File: src/rtl/digit_scan_pkg.sv
// Shared types, defaults and the board select-code mapping for the digit scan driver.
package digit_scan_pkg;

  typedef logic [3:0] bcd_t;

  localparam bcd_t BCD_ZERO = 4'd0;

  localparam int DEF_NUM_DIGITS = 4;
  localparam int DEF_DIV        = 1000;
  localparam int DEF_GUARD      = 2;
  localparam int DEF_SEL_W      = 3;
  localparam int DEF_SEL_SKIP   = 2;

  // The board has no digit wired at code SEL_SKIP (colon), so later slots shift up by one.
  function automatic int unsigned sel_code(input int unsigned idx, input int unsigned skip);
    return (idx >= skip) ? idx + 1 : idx;
  endfunction

endpackage

File: src/rtl/digit_scan_prescaler.sv
// Slot prescaler: counts 0..DIV-1, flags the last cycle of a slot and the guard window of the next cycle.
module digit_scan_prescaler
  import digit_scan_pkg::*;
#(
  parameter int DIV   = DEF_DIV,
  parameter int GUARD = DEF_GUARD,
  parameter int PRE_W = $clog2(DIV)
) (
  input  logic             clk,
  input  logic             reset,
  output logic             o_tick,
  output logic [PRE_W-1:0] o_pre_nxt,
  output logic             o_guard_nxt
);

  localparam logic [PRE_W-1:0] LAST_PRE = PRE_W'(DIV - 1);

  logic [PRE_W-1:0] r_pre;

  assign o_tick      = (r_pre == LAST_PRE);
  assign o_pre_nxt   = o_tick ? '0 : r_pre + 1'b1;
  assign o_guard_nxt = (o_pre_nxt < PRE_W'(GUARD));

  always_ff @(posedge clk) begin
    if (reset) r_pre <= '0;
    else       r_pre <= o_pre_nxt;
  end

endmodule

File: src/rtl/digit_scan_driver.sv
// Time-multiplexed N-digit 7-segment scan driver with load/ack handshake and leading-zero blanking.
// Optional macro DIGIT_SCAN_BRIGHT_EN adds a 4-bit brightness input that shortens the lit window.
module digit_scan_driver
  import digit_scan_pkg::*;
#(
  parameter int NUM_DIGITS = DEF_NUM_DIGITS,
  parameter int DIV        = DEF_DIV,
  parameter int GUARD      = DEF_GUARD,
  parameter int SEL_W      = DEF_SEL_W,
  parameter int SEL_SKIP   = DEF_SEL_SKIP
) (
  input  logic                    clk,
  input  logic                    reset,
  input  logic [4*NUM_DIGITS-1:0] digits_in,
  input  logic                    load,
  output logic                    load_ack,
  input  logic                    blank_lz,
`ifdef DIGIT_SCAN_BRIGHT_EN
  input  logic [3:0]              brightness,
`endif
  output logic [SEL_W-1:0]        digit_select,
  output bcd_t                    digit_value,
  output logic                    seg_en,
  output logic                    frame_done
);

  localparam int PRE_W = $clog2(DIV);
  localparam int IDX_W = (NUM_DIGITS > 1) ? $clog2(NUM_DIGITS) : 1;
  localparam logic [IDX_W-1:0] LAST_IDX = IDX_W'(NUM_DIGITS - 1);
  localparam logic [PRE_W-1:0] LAST_PRE = PRE_W'(DIV - 1);

  logic                    w_tick;
  logic                    w_guard_nxt;
  logic [PRE_W-1:0]        w_pre_nxt;
  logic [IDX_W-1:0]        r_idx;
  logic [IDX_W-1:0]        w_idx_nxt;
  logic [4*NUM_DIGITS-1:0] r_disp;
  logic [4*NUM_DIGITS-1:0] r_pend;
  logic [4*NUM_DIGITS-1:0] w_disp_nxt;
  logic                    r_pend_v;
  logic                    w_bound;
  logic                    w_dim_ok;
  bcd_t                    w_dig [NUM_DIGITS];
  logic [NUM_DIGITS-1:0]   w_lzb;

  digit_scan_prescaler #(
    .DIV   (DIV),
    .GUARD (GUARD),
    .PRE_W (PRE_W)
  ) u_pre (
    .clk         (clk),
    .reset       (reset),
    .o_tick      (w_tick),
    .o_pre_nxt   (w_pre_nxt),
    .o_guard_nxt (w_guard_nxt)
  );

  // A load coinciding with the frame boundary bypasses pend and wins over an older pending value.
  always_comb begin
    w_bound    = w_tick && (r_idx == LAST_IDX);
    w_idx_nxt  = r_idx;
    w_disp_nxt = r_disp;
    if (w_tick) w_idx_nxt = (r_idx == LAST_IDX) ? '0 : r_idx + 1'b1;
    if (w_bound) begin
      if (load)          w_disp_nxt = digits_in;
      else if (r_pend_v) w_disp_nxt = r_pend;
    end
  end

  always_comb begin : blanking
    logic w_zrun;
    w_zrun = blank_lz;
    for (int i = 0; i < NUM_DIGITS; i++) begin
      w_dig[i] = w_disp_nxt[4*(NUM_DIGITS-1-i) +: 4];
      w_zrun   = w_zrun && (w_dig[i] == BCD_ZERO);
      w_lzb[i] = w_zrun && (i != NUM_DIGITS - 1);
    end
  end

`ifdef DIGIT_SCAN_BRIGHT_EN
  logic [3:0] r_bright;
  logic [3:0] w_bright_nxt;

  always_comb begin
    w_bright_nxt = w_bound ? brightness : r_bright;
    w_dim_ok     = (int'(w_pre_nxt) - GUARD) < (((DIV - GUARD) * int'(w_bright_nxt)) / 16);
  end

  always_ff @(posedge clk) begin
    if (reset) r_bright <= 4'hF;
    else       r_bright <= w_bright_nxt;
  end
`else
  assign w_dim_ok = 1'b1;
`endif

  always_ff @(posedge clk) begin
    if (reset) begin
      r_idx    <= '0;
      r_disp   <= '0;
      r_pend_v <= 1'b0;
    end else begin
      r_idx  <= w_idx_nxt;
      r_disp <= w_disp_nxt;
      if (w_bound)   r_pend_v <= 1'b0;
      else if (load) r_pend_v <= 1'b1;
    end
  end

  always_ff @(posedge clk) begin
    if (load && !w_bound) r_pend <= digits_in;
  end

  // Outputs are computed from next-state so each registered value matches the idx/pre it is shown with.
  always_ff @(posedge clk) begin
    if (reset) begin
      digit_select <= SEL_W'(sel_code(0, SEL_SKIP));
      digit_value  <= BCD_ZERO;
      seg_en       <= 1'b0;
      load_ack     <= 1'b0;
      frame_done   <= 1'b0;
    end else begin
      digit_select <= SEL_W'(sel_code(int'(w_idx_nxt), SEL_SKIP));
      digit_value  <= w_dig[w_idx_nxt];
      seg_en       <= !w_guard_nxt && !w_lzb[w_idx_nxt] && w_dim_ok;
      load_ack     <= w_bound && (load || r_pend_v);
      frame_done   <= (w_pre_nxt == LAST_PRE) && (w_idx_nxt == LAST_IDX);
    end
  end

endmodule
File: config.mk
export PLATFORM = ihp-sg13g2
export DESIGN_NAME = digit_scan_driver
export DESIGN_NICKNAME = d
export VERILOG_FILES = /design/src/rtl/digit_scan_pkg.sv /design/src/rtl/digit_scan_prescaler.sv /design/src/rtl/digit_scan_driver.sv
export SDC_FILE = /design/constraint.sdc
export NUM_CORES = 1
export LEC_CHECK = 0
export BUFFER_PORTS_ARGS = -buffer_cell sg13g2_buf_4
export CORE_MARGIN = 22
export CORE_UTILIZATION = 53
export CTS_BUF_LIST = sg13g2_buf_16
export DETAILED_ROUTE_END_ITERATION = 12
export PLACE_DENSITY = 0.77
export SYNTH_ARGS = -nofsm -noshare
export SYNTH_HDL_FRONTEND = slang
export SYNTH_HIERARCHICAL = 1
export SYNTH_SLANG_ARGS = --single-unit
File: constraint.sdc
create_clock -name clk -period 1.6 [get_ports clk]
set_input_delay 0 -clock clk [delete_from_list [all_inputs] [get_ports clk]]
set_output_delay 0 -clock clk [all_outputs]
set_load 0.03 [all_outputs]
File: ihp-sg13g2_excerpts/config.mk
# Some lines of ihp-sg13g2/config.mk
# A value set with ?= is a default, which the design's own settings replace.
export DONT_USE_CELLS += \
sg13g2_lgcp_1 \
sg13g2_sighold \
sg13g2_slgcp_1 \
sg13g2_dfrbp_2
export IO_PLACER_V ?= Metal2
export IO_PLACER_H ?= Metal3
export MIN_ROUTING_LAYER    ?= Metal2
export MAX_ROUTING_LAYER    ?= Metal5
File: ihp-sg13g2_excerpts/tech.lef
# Some lines of ihp-sg13g2/lef/sg13g2_tech.lef
LAYER Metal1
  TYPE ROUTING ;
  DIRECTION HORIZONTAL ;
  PITCH 0.42 ;
  WIDTH 0.16 ;
END Metal1
LAYER Metal2
  TYPE ROUTING ;
  DIRECTION VERTICAL ;
  PITCH 0.48 ;
  WIDTH 0.20 ;
END Metal2
LAYER Metal3
  TYPE ROUTING ;
  DIRECTION HORIZONTAL ;
  PITCH 0.42 ;
  WIDTH 0.20 ;
END Metal3
LAYER Metal4
  TYPE ROUTING ;
  DIRECTION VERTICAL ;
  PITCH 0.48 ;
  WIDTH 0.20 ;
END Metal4
LAYER Metal5
  TYPE ROUTING ;
  DIRECTION HORIZONTAL ;
  PITCH 0.42 ;
  WIDTH 0.20 ;
END Metal5
# Some lines of ihp-sg13g2/lef/sg13g2_stdcell.lef
SITE CoreSite
  CLASS CORE ;
  SIZE 0.48 BY 3.78 ;
END CoreSite
File: ihp-sg13g2_excerpts/setRC.tcl
# Some lines of ihp-sg13g2/setRC.tcl
# kohm/um and pF/um, for estimates until the routed wires are extracted.
set_layer_rc -layer Metal2 -resistance 2.53519E-03 -capacitance 1.69121E-04
set_layer_rc -layer Metal3 -resistance 1.54329E-03 -capacitance 1.82832E-04
set_layer_rc -layer Metal4 -resistance 6.31424E-04 -capacitance 1.66454E-04
set_layer_rc -layer Metal5 -resistance 6.84051E-04 -capacitance 8.57431E-05
set_wire_rc -signal -resistance 2.07259E-03 -capacitance 1.73072E-04
set_wire_rc -clock -resistance 2.48603E-03 -capacitance 1.44812E-04
File: ihp-sg13g2_excerpts/cells.lib
/* Excerpt of the cell library that the flow read, with its values unchanged. Cells: for some kinds
   of gate, the type with the most total area after synthesis of run 1. It also covers part of the
   worst setup path after synthesis of run 1. Some of that path's arcs have their delay table, in
   full. Further tables are examples, with their first few index points only. Everything else is
   left out. */
/* ihp-sg13g2/lib/sg13g2_stdcell_typ_1p20V_25C.lib */
library (sg13g2_stdcell_typ_1p20V_25C) {
  delay_model : table_lookup;
  capacitive_load_unit (1,pf);
  leakage_power_unit : "1pW";
  time_unit : "1ns";
  voltage_unit : "1V";
  nom_temperature : 25;
  nom_voltage : 1.2;
  operating_conditions (sg13g2_stdcell_typ_1p20V_25C) {
    process : 1;
    temperature : 25;
    voltage : 1.2;
  }
  power_lut_template (POWER_7x7ds1) {
    variable_1 : input_transition_time;
    variable_2 : total_output_net_capacitance;
  }
  lu_table_template (TIMING_DELAY_7x7ds1) {
    variable_1 : input_net_transition;
    variable_2 : total_output_net_capacitance;
  }
  power_lut_template (passive_POWER_7x1ds1) {
    variable_1 : input_transition_time;
  }
  cell (sg13g2_and4_1) {
    area : 14.5152;
    pin (X) {
      direction : "output";
      function : "(A*B*C*D)";
      timing () {
        related_pin : "C";
        timing_sense : positive_unate;
        timing_type : combinational;
        cell_rise (TIMING_DELAY_7x7ds1) {
          index_1 ("0.0186, 0.0966, 0.174, 0.3294, 0.6408, 1.263, 2.5074");
          index_2 ("0.001, 0.0234, 0.039, 0.0648, 0.108, 0.18, 0.3");
          values ( \
            "0.135677, 0.218892, 0.264012, 0.336482, 0.456441, 0.65585, 0.988265", \
            "0.163985, 0.247489, 0.292928, 0.36531, 0.48539, 0.684994, 1.01794", \
            "0.185561, 0.270213, 0.315775, 0.388469, 0.508559, 0.708161, 1.04128", \
            "0.219531, 0.307341, 0.353256, 0.42628, 0.546785, 0.74646, 1.07889", \
            "0.270197, 0.363509, 0.410133, 0.483019, 0.603446, 0.803371, 1.13614", \
            "0.337828, 0.445484, 0.495133, 0.56716, 0.688023, 0.887675, 1.21953", \
            "0.431613, 0.562597, 0.6174, 0.694354, 0.817206, 1.01706, 1.35046" \
          );
        }
      }
    }
    pin (A) {
      direction : "input";
      capacitance : 0.00236977;
    }
    pin (B) {
      direction : "input";
      capacitance : 0.00249579;
    }
    pin (C) {
      direction : "input";
      capacitance : 0.00249119;
    }
    pin (D) {
      direction : "input";
      capacitance : 0.00249915;
    }
  }
  cell (sg13g2_buf_8) {
    area : 23.5872;
    pin (X) {
      direction : "output";
      function : "A";
      timing () {
        related_pin : "A";
        timing_sense : positive_unate;
        timing_type : combinational;
        cell_rise (TIMING_DELAY_7x7ds1) {
          index_1 ("0.0186, 0.0966, 0.174, 0.3294, 0.6408, 1.263, 2.5074");
          index_2 ("0.001, 0.1872, 0.312, 0.5184, 0.864, 1.44, 2.4");
          values ( \
            "0.0558704, 0.128711, 0.172578, 0.244419, 0.365035, 0.565099, 0.898737", \
            "0.0936785, 0.167695, 0.211413, 0.283443, 0.403843, 0.604508, 0.938082", \
            "0.118276, 0.194256, 0.23788, 0.309986, 0.430223, 0.630608, 0.964049", \
            "0.153844, 0.234287, 0.277558, 0.348997, 0.468887, 0.668695, 1.00243", \
            "0.202884, 0.292883, 0.335451, 0.406911, 0.526009, 0.725633, 1.05896", \
            "0.269509, 0.377137, 0.419155, 0.489546, 0.608051, 0.806617, 1.13888", \
            "0.359444, 0.487487, 0.536873, 0.606497, 0.725066, 0.923544, 1.25452" \
          );
        }
      }
    }
    pin (A) {
      direction : "input";
      capacitance : 0.00856578;
    }
  }
  cell (sg13g2_dfrbpq_1) {
    area : 48.9888;
    cell_leakage_power : 510.516;
    pin (Q) {
      direction : "output";
      function : "IQ";
    }
    pin (CLK) {
      direction : "input";
      capacitance : 0.00276968;
      internal_power () {
        rise_power (passive_POWER_7x1ds1) {
          index_1 ("0.0186, 0.0966");
          values ( \
            "0.0110468, 0.0106605" \
          );
        }
      }
    }
    pin (D) {
      direction : "input";
      capacitance : 0.00141962;
    }
    pin (RESET_B) {
      direction : "input";
      capacitance : 0.00508666;
    }
    ff (IQ,IQN) {
      clear : "RESET_B'";
      clocked_on : "CLK";
      next_state : "D";
    }
  }
  cell (sg13g2_mux2_1) {
    area : 18.144;
    cell_leakage_power : 246.339;
    pin (X) {
      direction : "output";
      function : "(!S*A0)+(S*A1)";
      internal_power () {
        related_pin : "S";
        rise_power (POWER_7x7ds1) {
          index_1 ("0.0186, 0.0966");
          index_2 ("0.001, 0.0234, 0.039");
          values ( \
            "0.00907677, 0.00945737, 0.00948487", \
            "0.00898543, 0.00934673, 0.00940513" \
          );
        }
      }
    }
    pin (A0) {
      direction : "input";
      capacitance : 0.00278055;
    }
    pin (A1) {
      direction : "input";
      capacitance : 0.00288461;
    }
    pin (S) {
      direction : "input";
      capacitance : 0.00505031;
    }
  }
  cell (sg13g2_nand2_1) {
    area : 7.2576;
    cell_leakage_power : 81.2456;
    pin (Y) {
      direction : "output";
      function : "!(A*B)";
    }
    pin (A) {
      direction : "input";
      capacitance : 0.00288593;
    }
    pin (B) {
      direction : "input";
      capacitance : 0.00297812;
    }
  }
  cell (sg13g2_nand4_1) {
    area : 10.8864;
    pin (Y) {
      direction : "output";
      function : "!(A*B*C*D)";
      timing () {
        related_pin : "C";
        timing_sense : negative_unate;
        timing_type : combinational;
        cell_fall (TIMING_DELAY_7x7ds1) {
          index_1 ("0.0186, 0.0966, 0.174, 0.3294, 0.6408, 1.263, 2.5074");
          index_2 ("0.001, 0.0234, 0.039, 0.0648, 0.108, 0.18, 0.3");
          values ( \
            "0.0791897, 0.257114, 0.379621, 0.581898, 0.920276, 1.48483, 2.42468", \
            "0.10484, 0.287102, 0.410026, 0.612881, 0.951772, 1.51633, 2.45636", \
            "0.122763, 0.31317, 0.436788, 0.639716, 0.978718, 1.5433, 2.48382", \
            "0.149237, 0.359991, 0.487556, 0.692292, 1.03187, 1.59691, 2.53813", \
            "0.184844, 0.43981, 0.57861, 0.793643, 1.13878, 1.70466, 2.64554", \
            "0.231357, 0.56474, 0.728882, 0.968928, 1.3381, 1.91894, 2.86522", \
            "0.305536, 0.750595, 0.96008, 1.24848, 1.67121, 2.30329, 3.28792" \
          );
        }
      }
    }
    pin (A) {
      direction : "input";
      capacitance : 0.00287103;
    }
    pin (B) {
      direction : "input";
      capacitance : 0.00301034;
    }
    pin (C) {
      direction : "input";
      capacitance : 0.00302907;
    }
    pin (D) {
      direction : "input";
      capacitance : 0.00299934;
    }
  }
  cell (sg13g2_nor2_1) {
    area : 7.2576;
    cell_leakage_power : 82.9235;
    pin (Y) {
      direction : "output";
      function : "!(A+B)";
    }
    pin (A) {
      direction : "input";
      capacitance : 0.00304068;
    }
    pin (B) {
      direction : "input";
      capacitance : 0.00291906;
    }
  }
  cell (sg13g2_o21ai_1) {
    area : 9.072;
    cell_leakage_power : 126.64;
    pin (Y) {
      direction : "output";
      function : "!((A1+A2)*B1)";
    }
    pin (A1) {
      direction : "input";
      capacitance : 0.00337155;
    }
    pin (A2) {
      direction : "input";
      capacitance : 0.0033406;
    }
    pin (B1) {
      direction : "input";
      capacitance : 0.00320963;
    }
  }
}
# == Use of the excerpt's cells after synthesis of run 1 ==
# synth_cell_usage
cell,n,total_area_um2
dfrbpq_1,55,2694.4
mux2_1,17,308.4
nor2_1,39,283.0
o21ai_1,22,199.6
nand2_1,23,166.9
buf_8,7,165.1
nand4_1,8,87.1
and4_1,2,29.0
types not in the excerpt (24),148,1469.2
total,321,5402.8

# == Slew, load and delay along the worst setup path after synthesis of run 1 ==
# Ideal clock, no wire load.
# synth_launch
path_type,register to register
launch_clk_at_ns,0.0000
# synth_path_arcs
cell,arc,edges,in_slew_ns,fanout,load_cap_pF,cell_delay_ns,t_out_ns
dfrbpq_1,CLK -> Q,rise -> rise,0.0000,8,0.0260,0.2197,0.2197
and3_2,A -> X,rise -> rise,0.1135,2,0.0116,0.1735,0.3932
buf_8,A -> X,rise -> rise,0.0520,10,0.0306,0.0837,0.4769
and4_1,C -> X,rise -> rise,0.0301,3,0.0144,0.1896,0.6665
buf_8,A -> X,rise -> rise,0.0829,10,0.0284,0.0979,0.7644
nand4_1,C -> Y,rise -> fall,0.0304,5,0.0142,0.1885,0.9529
nor2_1,B -> Y,fall -> rise,0.1889,1,0.0025,0.0835,1.0364
or4_2,D -> X,rise -> rise,0.0694,3,0.0092,0.1071,1.1436
nand4_1,D -> Y,rise -> fall,0.0369,1,0.0032,0.1062,1.2498
o21ai_1,A2 -> Y,fall -> rise,0.0764,1,0.0030,0.0947,1.3445
a21oi_1,A1 -> Y,rise -> fall,0.0744,1,0.0014,0.0624,1.4068
# synth_capture
arrival_time_ns,1.4068
required_ns,1.4751
slack_ns,0.0683

==> impl_metrics.yaml, run 1 <==
outcome:
  status: "complete, no violations"
setup_path:
  rrSetupSlack_ns: 0.07
  worstRegToRegCells: 9
  worstReg2RegEnd: "seg_en$_SDFF_PP0_"
  end_kind: "flop"
  regToRegStartpoint: "u_pre/r_pre[7]$_SDFF_PP0_"
  worst-path-max-fanout: 8
  critPathRequiredTime_ns: 1.64
  crit_path_start_kind: "flop"
  worst_ep_arrival_time_ns: 1.56
  worstSetupPathType: "flop to flop"
yosys:
  synth_xor_area_frac: 0.0161
  synth-seq-cells: 55
  synth-main-ff-cell: "dfrbpq_1"
  ys_seq_area_frac: 0.499
  synth_comb_area_leader: "simple AND/OR/NAND/NOR gates"
  synthCells: 321
  synthMuxAreaShare: 0.0571
  syn_area_um2: 5400
  ys_types: 32
  synthSimpleGateAreaFrac: 0.257
  synth-compound-area-share: 0.104
  ys_warn_count: 4
  synth.avg_cell_area_um2: 16.8
global_routing:
  track_usage: 0.0651
  grt_pass1_vias: 2539
  antenna_found_initial: 0
  grtUsagemetal2: 0.168
  grt-busiest-layer: "Metal2"
  grt_max_degree: 9
  grtUsagemetal4: 0.00328
  grt.overflow.total: 0
  grt_pass1_wl_um: 15800
  gr-usage-metal3: 0.0982
finish:
  design_area_um2: 6700
  area_growth_pct: 24.0
  fin_util: 0.676
  final_cell_mix: "dfrbpq_1, tiehi, nor2_1"
  drive_above_1_share: 0.143
  nets: 456
  antenna_cells: 0
hold_path:
  worst_hold_path.endpoint: "r_pend[10]$_DFFE_PP_"
  holdCritPathClass: "input port to flop"
  whs_path_depth: 2
  min-delay-start: "digits_in[10]"
clock_network:
  cts.clk_slew.worst_paths_ns: 0.02
  cts_tree: "built"
  cts_root_buf: "buf_16"
  clk_latency_ns: 0.16
  cts_buffers: 9
  cts-htree-levels: 3
  clockBufferDepth: 2
  cts_sinks: 55
power:
  p_per_area_nw_per_um2: 491
  vdd_drop_max_mv: 7.13
  p_leak_nw: 243
floorplan:
  die_h_um: 145
  initial_core_util: 0.545
  dieArea_um2: 21000
  ioPinCount: 30
  die_w_um: 145
  num_tap_cells: 0
  coreArea_um2: 9910
  rows: 26
drt:
  dr_total_vias: 2508
  drtIter0Drc: 175
  drt-wirelength-per-cell_um: 22.4
  ant_nets: 0
  drc: 0
  totalWireLength_um: 9730
  first_pass_iters: 4
  via_per_inst: 5.77
place:
  place_area_um2: 6190
  hpwl_um: 7570
  place_congestion: 0.490
  port_buffers: 29
  preCtsSetupSlack_ns: 0.0373
run:
  cap_violations: 0
sta:
  period_share: 0.954
  hold-worst-slack_ns: 0.0348
  hold_violations: 0
  min_period_ns: 1.53
  worst_pin_slew_ns: 0.284
  fmax_ghz: 0.655
  relSlewSlack: 0.887
  worst_slack_ns: 0.0736
  fin_skew_ns: 0.00142
  setup_viol: 0
  slew_violations: 0
  drv_fanout: 0
## report_power, final
group | internal (mW) | total, mW | switching (mW)
Sequential | 1.91 | 1.93 | 0.0173
Combinational | 0.0802 | 0.162 | 0.0820
Clock | 0.819 | 1.20 | 0.380
Total | 2.81 | 3.29 | 0.480
## cell families after synthesis
family,after synthesis
flip-flops,55
buffers and inverters,30
AO/OA/AOI/OAI,57
XOR/XNOR,6
multiplexers,17
other,2
AND/OR/NAND/NOR,154
## state kept, by name, indices dropped and copies added, names as in the netlist
signal,cells
load_ack,1
r_pend,16
r_idx,2
frame_done,1
r_pend_v,1
digit_select,3
digit_value,4
seg_en,1
u_pre/r_pre,10
r_disp,16
## synth_stat cells, types with 7 or more instances
master | number | area share
a21oi_1 | 17 | 0.029
nand4_1 | 8 | 0.016
and2_1 | 7 | 0.012
nor2_1 | 39 | 0.052
dfrbpq_1 | 55 | 0.50
a22oi_1 | 13 | 0.026
nand2b_1 | 11 | 0.018
o21ai_1 | 22 | 0.037
nand2_1 | 23 | 0.031
nor2b_1 | 19 | 0.032
nor3_1 | 12 | 0.020
mux2_1 | 17 | 0.057
buf_8 | 7 | 0.031
nand3_1 | 15 | 0.025
inv_1 | 11 | 0.011
## layout make-up
class	instances	area, um2
Clock buffer	9	408
Clock inverter	1	5.44
Fill cell	480	3210
Inverter	11	59.9
Multi-Input combinational cell	234	2380
Sequential cell	55	2690
Tie cell	55	399
Timing Repair Buffer	70	751
## layer usage
layer   part of all wire  routed length (um)
Metal2              0.54                5290
Metal3              0.42                4090
Metal4             0.035                 344
Metal5                 0                   0
## what timing repair did
action,4_1_cts,5_1_grt
gates resized for setup,1,13
setup buffers,1,4
pin swaps,1,6
endpoints found under the setup margin,3,7
hold buffers,1,0
endpoints found under the hold margin,2,0
## through the flow
step	setup TNS, ns	power (mW)	instances
final	0	3.29	435
after CTS	0	3.31	431
after floorplan	0	2.04	374
after detailed placement	0	2.10	419
after global placement	0	2.10	419
after global routing	-0.0151	3.38	435
## worst max path at each step
stage | end | start | cells after the start
after detailed placement | digit_value[0]$_SDFF_PP0_ | u_pre/r_pre[7]$_SDFF_PP0_ | 8
final | seg_en$_SDFF_PP0_ | u_pre/r_pre[7]$_SDFF_PP0_ | 9
after global routing | digit_value[3]$_SDFF_PP0_ | u_pre/r_pre[7]$_SDFF_PP0_ | 8
after global placement | digit_value[3]$_SDFF_PP0_ | u_pre/r_pre[7]$_SDFF_PP0_ | 8
after floorplan | seg_en$_SDFF_PP0_ | u_pre/r_pre[0]$_SDFF_PP0_ | 10
after CTS | digit_value[0]$_SDFF_PP0_ | u_pre/r_pre[7]$_SDFF_PP0_ | 9
## critical path, cell delays in order, from the launching register on
cell and delay [ns]:
dfrbpq_1 0.22, and3_1 0.15, and4_2 0.21, nand3_1 0.08, buf_2 0.14, nor3_1 0.13, or4_2 0.15, nand4_1 0.12
o21ai_1 0.12, a21oi_1 0.08
Note: power is estimated with default switching activity, not from simulation.
==> inputs of run 2 (changes only) <==
- CORE_ASPECT_RATIO: default -> 2
==> run 2 against run 1 <==
Net effect:
- flip-flop and latch count unchanged
- hold slack got worse by 0.0038 ns
- first-iteration DRC count increased by 9.1%
- clock power about the same
- sequential share of layout area decreased by 0.17 points
- combinational power increased by 3%
- global-route usage increased by 0.33 points
- core utilization increased by 0.095 points
- register-to-register slack got worse by 0.04 ns
- total power increased by 0.16%
- largest cell class unchanged
- largest power group unchanged
==> impl_metrics.yaml, run 2 (same netlist as run 1, synthesis figures left out) <==
setup_path:
  worst-path-max-fanout: 8
  critPathRequiredTime_ns: 1.65
  end_kind: "flop"
  crit_path_start_kind: "flop"
  worst_ep_arrival_time_ns: 1.61
  worstSetupPathType: "flop to flop"
drt:
  metal3WireLength_um: 3250
  route.metal4.wl_um: 782
  drt-wirelength-per-cell_um: 23.0
  ant_nets: 0
  first_pass_iters: 4
  wl_metal2_um: 6080
  drtIter0Drc: 191
  dr_total_vias: 2653
  via_per_inst: 6.03
  totalWireLength_um: 10100
  drc: 0
global_routing:
  antenna_found_initial: 0
  grt.overflow.total: 0
  grt_pass1_wl_um: 15800
  track_usage: 0.0684
  grt_max_degree: 9
  grt_pass1_vias: 2445
power:
  pwr-share-seq: 0.586
  comb_power_share: 0.051
  vdd_drop_max_mv: 5.41
  switching_share: 0.147
  p_leak_nw: 240
  p_per_area_nw_per_um2: 490
  internal-power_mw: 2.81
  p_clk_frac: 0.363
  switching_power_uw: 485
floorplan:
  die_w_um: 115
  die_h_um: 187
  initial_core_util: 0.544
  num_tap_cells: 0
  ioPinCount: 30
  rows: 37
  coreArea_um2: 9940
  dieArea_um2: 21600
clock_network:
  cts_root_buf: "buf_16"
  clk_latency_ns: 0.16
  cts.clk_slew.worst_paths_ns: 0.02
  cts-htree-levels: 3
  clockBufferDepth: 2
  cts_tree: "built"
  cts_sinks: 55
  cts_buffers: 9
finish:
  fin_util: 0.677
  design_area_um2: 6730
  final_cell_mix: "dfrbpq_1, tiehi, nor2_1"
  area_growth_pct: 24.5
  antenna_cells: 0
  top_regs: "r_disp (16), r_pend (16), u_pre/r_pre (10)"
  multi_input_area_um2: 2380
  nets: 461
  nFillCells: 500
  seq_area_um2: 2690
  drive_above_1_share: 0.134
place:
  preCtsSetupSlack_ns: 0.00549
  port_buffers: 29
  hpwl_um: 8120
  place_congestion: 0.489
  place_area_um2: 6190
sta:
  drv_fanout: 0
  period_share: 0.978
  fin_skew_ns: 0.00253
  worst_pin_slew_ns: 0.330
  fmax_ghz: 0.639
  worst_slack_ns: 0.0352
  rsz0062_at_grt: "yes"
  min_period_ns: 1.56
  slew_violations: 0
  hold_violations: 0
  relSlewSlack: 0.868
  setup_viol: 0
  setup_tns_ns: 0
outcome:
  status: "complete, no violations"
hold_path:
  holdCritPathClass: "input port to flop"
run:
  cap_violations: 0
## run 2: cell count changes in the layout (fill, tap and decap cells not counted), sizes merged
cell and delta:
buf +5
## run 2: area by class of cell
type / count / area share
Sequential cell: 55 / 0.400
Multi-Input combinational cell: 234 / 0.354
Timing Repair Buffer: 75 / 0.116
Clock buffer: 9 / 0.0607
Tie cell: 55 / 0.0593
Inverter: 11 / 0.00890
Clock inverter: 1 / 0.000809
## run 2: worst max-delay path, cell delays in order, from the launching register on
cell and delay, ns:
dfrbpq_1 0.18, and3_2 0.16, and4_2 0.20, and3_2 0.21, nor2_1 0.07, nor4_2 0.29
a21oi_1 0.13, a22oi_1 0.10, a21o_1 0.11
## run 2: final timing paths
kind / startpoint / endpoint / slack, ns / cells after the start
hold reg to reg: r_pend[15]$_DFFE_PP_ / r_pend[15]$_DFFE_PP_ / 0.29 / 2
hold / removal: digits_in[2] / r_pend[2]$_DFFE_PP_ / 0.03 / 2
setup / recovery: u_pre/r_pre[1]$_SDFF_PP0_ / digit_value[0]$_SDFF_PP0_ / 0.04 / 8
setup reg to reg: u_pre/r_pre[1]$_SDFF_PP0_ / digit_value[0]$_SDFF_PP0_ / 0.04 / 8
## run 2: power by group through the flow
stage                     Combinational (mW)  Sequential [mW]  Clock [mW]
final                                  0.167             1.93        1.20
after global routing                   0.185             1.93        1.27
after CTS                              0.162             1.93        1.22
after detailed placement               0.159             1.94           0
after global placement                 0.156             1.94           0
after floorplan                       0.0983             1.94           0
## run 2: layer usage
| metal | track usage | part of all wire | vias to the layer above |
|---|---|---|---|
| Metal1 | - | - | 1342 |
| Metal5 | 0 | 0 | - |
| Metal4 | 0.00412 | 0.077 | 0 |
| Metal2 | 0.225 | 0.60 | 1174 |
| Metal3 | 0.0699 | 0.32 | 137 |
## run 2: timing repair
action                     4_1_cts  5_1_grt
setup endpoints to repair        1        4
setup buffers                    0       10
hold buffers                     1        0
hold endpoints to repair         5        0
resized for setup                1        9
pin swaps                        0       13
## run 2: per-stage QoR
| step | hold slack, ns | power, mW | instances |
|---|---|---|---|
| detailed placement | 0.162 | 2.10 | 420 |
| CTS | 0.0165 | 3.31 | 431 |
| global route | 0.0195 | 3.39 | 440 |
| global placement | 0.160 | 2.10 | 420 |
| finish | 0.0310 | 3.30 | 440 |
| floorplan | 0.131 | 2.04 | 374 |
==> inputs of run 3 (changes only) <==
--- a/config.mk
+++ b/config.mk
@@ -13,6 +13,5 @@
 export DETAILED_ROUTE_END_ITERATION = 12
-export PLACE_DENSITY = 0.77
+export PLACE_DENSITY = 0.82
 export SYNTH_ARGS = -nofsm -noshare
 export SYNTH_HDL_FRONTEND = slang
-export SYNTH_HIERARCHICAL = 1
 export SYNTH_SLANG_ARGS = --single-unit
--- a/constraint.sdc
+++ b/constraint.sdc
@@ -3,2 +3,2 @@
 set_output_delay 0 -clock clk [all_outputs]
-set_load 0.03 [all_outputs]
+set_load 0.1 [all_outputs]
==> run 3 against run 2 <==
Net effect:
- register-to-register slack better by 0.02 ns
- critical endpoint is now digit_value[1]$_SDFF_PP0_
- combinational power fell by 9%
- synthesized cell count fell by 13%
- worst setup slack improved by 0.024 ns
==> impl_metrics.yaml, run 3 <==
clock_network:
  cts.clk_slew.worst_paths_ns: 0.02
  clk_latency_ns: 0.16
  cts_tree: "built"
  cts_sinks: 55
  cts-htree-levels: 3
  cts_root_buf: "buf_16"
  clockBufferDepth: 2
  cts_buffers: 9
outcome:
  status: "complete, no violations"
global_routing:
  grt_pass1_wl_um: 14000
  track_usage: 0.0636
  antenna_found_initial: 0
  grt.overflow.total: 0
  grt_pass1_vias: 2199
  grt_max_degree: 9
sta:
  setup_tns_ns: 0
  drv_fanout: 0
  setup_viol: 0
  fmax_ghz: 0.649
  rsz0062_at_grt: "yes"
  period_share: 0.963
  hold_violations: 0
  slew_violations: 0
  min_period_ns: 1.54
  fin_skew_ns: 0.00363
  worst_pin_slew_ns: 0.365
  relSlewSlack: 0.854
floorplan:
  dieArea_um2: 20800
  die_h_um: 183
  num_tap_cells: 0
  die_w_um: 114
  rows: 36
  ioPinCount: 30
  initial_core_util: 0.545
  coreArea_um2: 9410
place:
  hpwl_um: 7200
  dp_cells: 386
  port_buffers: 29
  place_congestion: 0.494
finish:
  antenna_cells: 0
  multi_input_area_um2: 2140
  drive_above_1_share: 0.146
  layout_commonest_cell: "tiehi"
  final_cells: 404
  nets: 425
  area_growth_pct: 28.3
  top_regs: "r_disp (16), r_pend (16), u_pre.r_pre (10)"
  seq_area_um2: 2700
  final_cell_mix: "tiehi, dfrbpq_1, buf_1"
  nFillCells: 442
power:
  power_mw: 3.27
  vdd_drop_max_mv: 2.54
  p_per_area_nw_per_um2: 497
  p_leak_nw: 219
yosys:
  yosysMostFrequentCell: "dfrbpq_1"
  ys_types: 33
  syn_area_um2: 5130
  ys_seq_area_frac: 0.526
  synthCells: 279
  synth.avg_cell_area_um2: 18.4
  ys_warn_count: 1
  synth-main-ff-cell: "dfrbpq_1"
  synth_top_area_cell: "dfrbpq_1"
  netlist_top_cells_area: "dfrbpq_1, mux2_1, o21ai_1"
  synth-seq-cells: 55
  synth_commonest_cells: "dfrbpq_1, o21ai_1, nand2b_1, nor2_1, inv_1"
  synth_top_area_share: 0.526
setup_path:
  critPathRequiredTime_ns: 1.63
  crit_path_start_kind: "flop"
  path_cells: "or2_1 > nor4_2 > buf_8 > nand2b_2 > buf_1 > nand2b_1 > nand2_1 > o21ai_1 > nor2b_2"
  cpMaxStageDelayCell: "dfrbpq_1"
  worst-path-max-fanout: 7
  worst_ep_arrival_time_ns: 1.57
  end_kind: "flop"
  worstSetupPathType: "flop to flop"
  slowest_delay_ns: 0.22
drt:
  first_pass_iters: 4
  totalWireLength_um: 9230
  ant_nets: 0
  drtIter0Drc: 96
  via_per_inst: 6.00
  drc: 0
  drt-wirelength-per-cell_um: 22.9
  dr_total_vias: 2422
run:
  cap_violations: 0
hold_path:
  holdCritPathClass: "input port to flop"
==> run 3: cell types whose count changed after synthesis, sizes merged, moves of 5 or more <==
cell    before  now
nand2       23   16
nor2        40   20
nand2b      11   21
o21ai       22   28
and3         5    0
mux4         0    5
nor2b       19   11
nand3       15    5
inv         11   18
==> run 3: timing repair <==
item	in CTS	in global routing
endpoints found under the hold margin	3	0
pin swaps	1	9
resized for setup	1	11
hold buffers	1	0
setup endpoints to repair	2	6
setup buffers	0	7
==> run 3: metrics by stage <==
stage,cell area (um2),utilization,worst slack [ns],hold WS (ns)
2_1_floorplan,5520,-,0.103,0.0689
3_3_place_gp,6050,0.643,0.0880,0.162
3_5_place_dp,6050,0.643,0.0430,0.168
4_1_cts,6480,0.689,0.0216,0.0141
5_1_grt,6580,0.699,-0.0185,0.0115
6_report,6580,0.699,0.0591,0.0326
==> run 3: critical path, delay by kind of cell, from the launching register on <==
kind	cells	cell delay, ns
compound gates	1	0.11
buf+inv	2	0.25
flops	1	0.22
simple gates	6	0.82
==> run 3: kinds of logic (layout without fill, tap and decap cells) <==
family                    count (synthesis)  after routing  share of synthesized area
other                                     1             55                    0.00142
and+or+nand+nor                         101            101                      0.179
xor gates and xnor gates                 10             10                     0.0283
buffers and inverters                    33            104                     0.0577
AOI/OAI and AO/OA                        57             57                      0.110
DFF                                      55             55                      0.526
muxes                                    22             22                     0.0974
==> run 3: final cells by class <==
cell class | instances | area share
multi-input cells | 190 | 0.325
inverters | 18 | 0.0149
clock buffers | 9 | 0.0621
clock inverters | 1 | 0.000828
tie cells | 55 | 0.0607
flip-flops and latches | 55 | 0.411
repair buffers | 76 | 0.126
==> run 3: path summary, 6_finish.rpt <==
kind | start | endpoint | slack [ns] | cells after the start
hold / removal | digits_in[4] | r_pend[4]$_DFFE_PP_ | 0.03 | 2
setup / recovery | u_pre.r_pre[3]$_SDFF_PP0_ | digit_value[1]$_SDFF_PP0_ | 0.06 | 9
hold reg to reg | r_pend[3]$_DFFE_PP_ | r_pend[3]$_DFFE_PP_ | 0.32 | 1
setup reg to reg | u_pre.r_pre[3]$_SDFF_PP0_ | digit_value[1]$_SDFF_PP0_ | 0.06 | 9
==> run 3: power breakdown <==
group	switching, mW	total [mW]	internal, mW
Sequential	0.0159	1.93	1.91
Combinational	0.0754	0.152	0.0766
Clock	0.372	1.19	0.819
Total	0.463	3.27	2.81
==> run 3: routing by layer <==
layer,part of all wire,vias up,routed length (um),track usage
Metal1,-,1215,-,-
Metal2,0.56,1094,5210,0.200
Metal3,0.32,113,3000,0.0700
Metal4,0.11,0,1020,0
Metal5,0,-,0,0
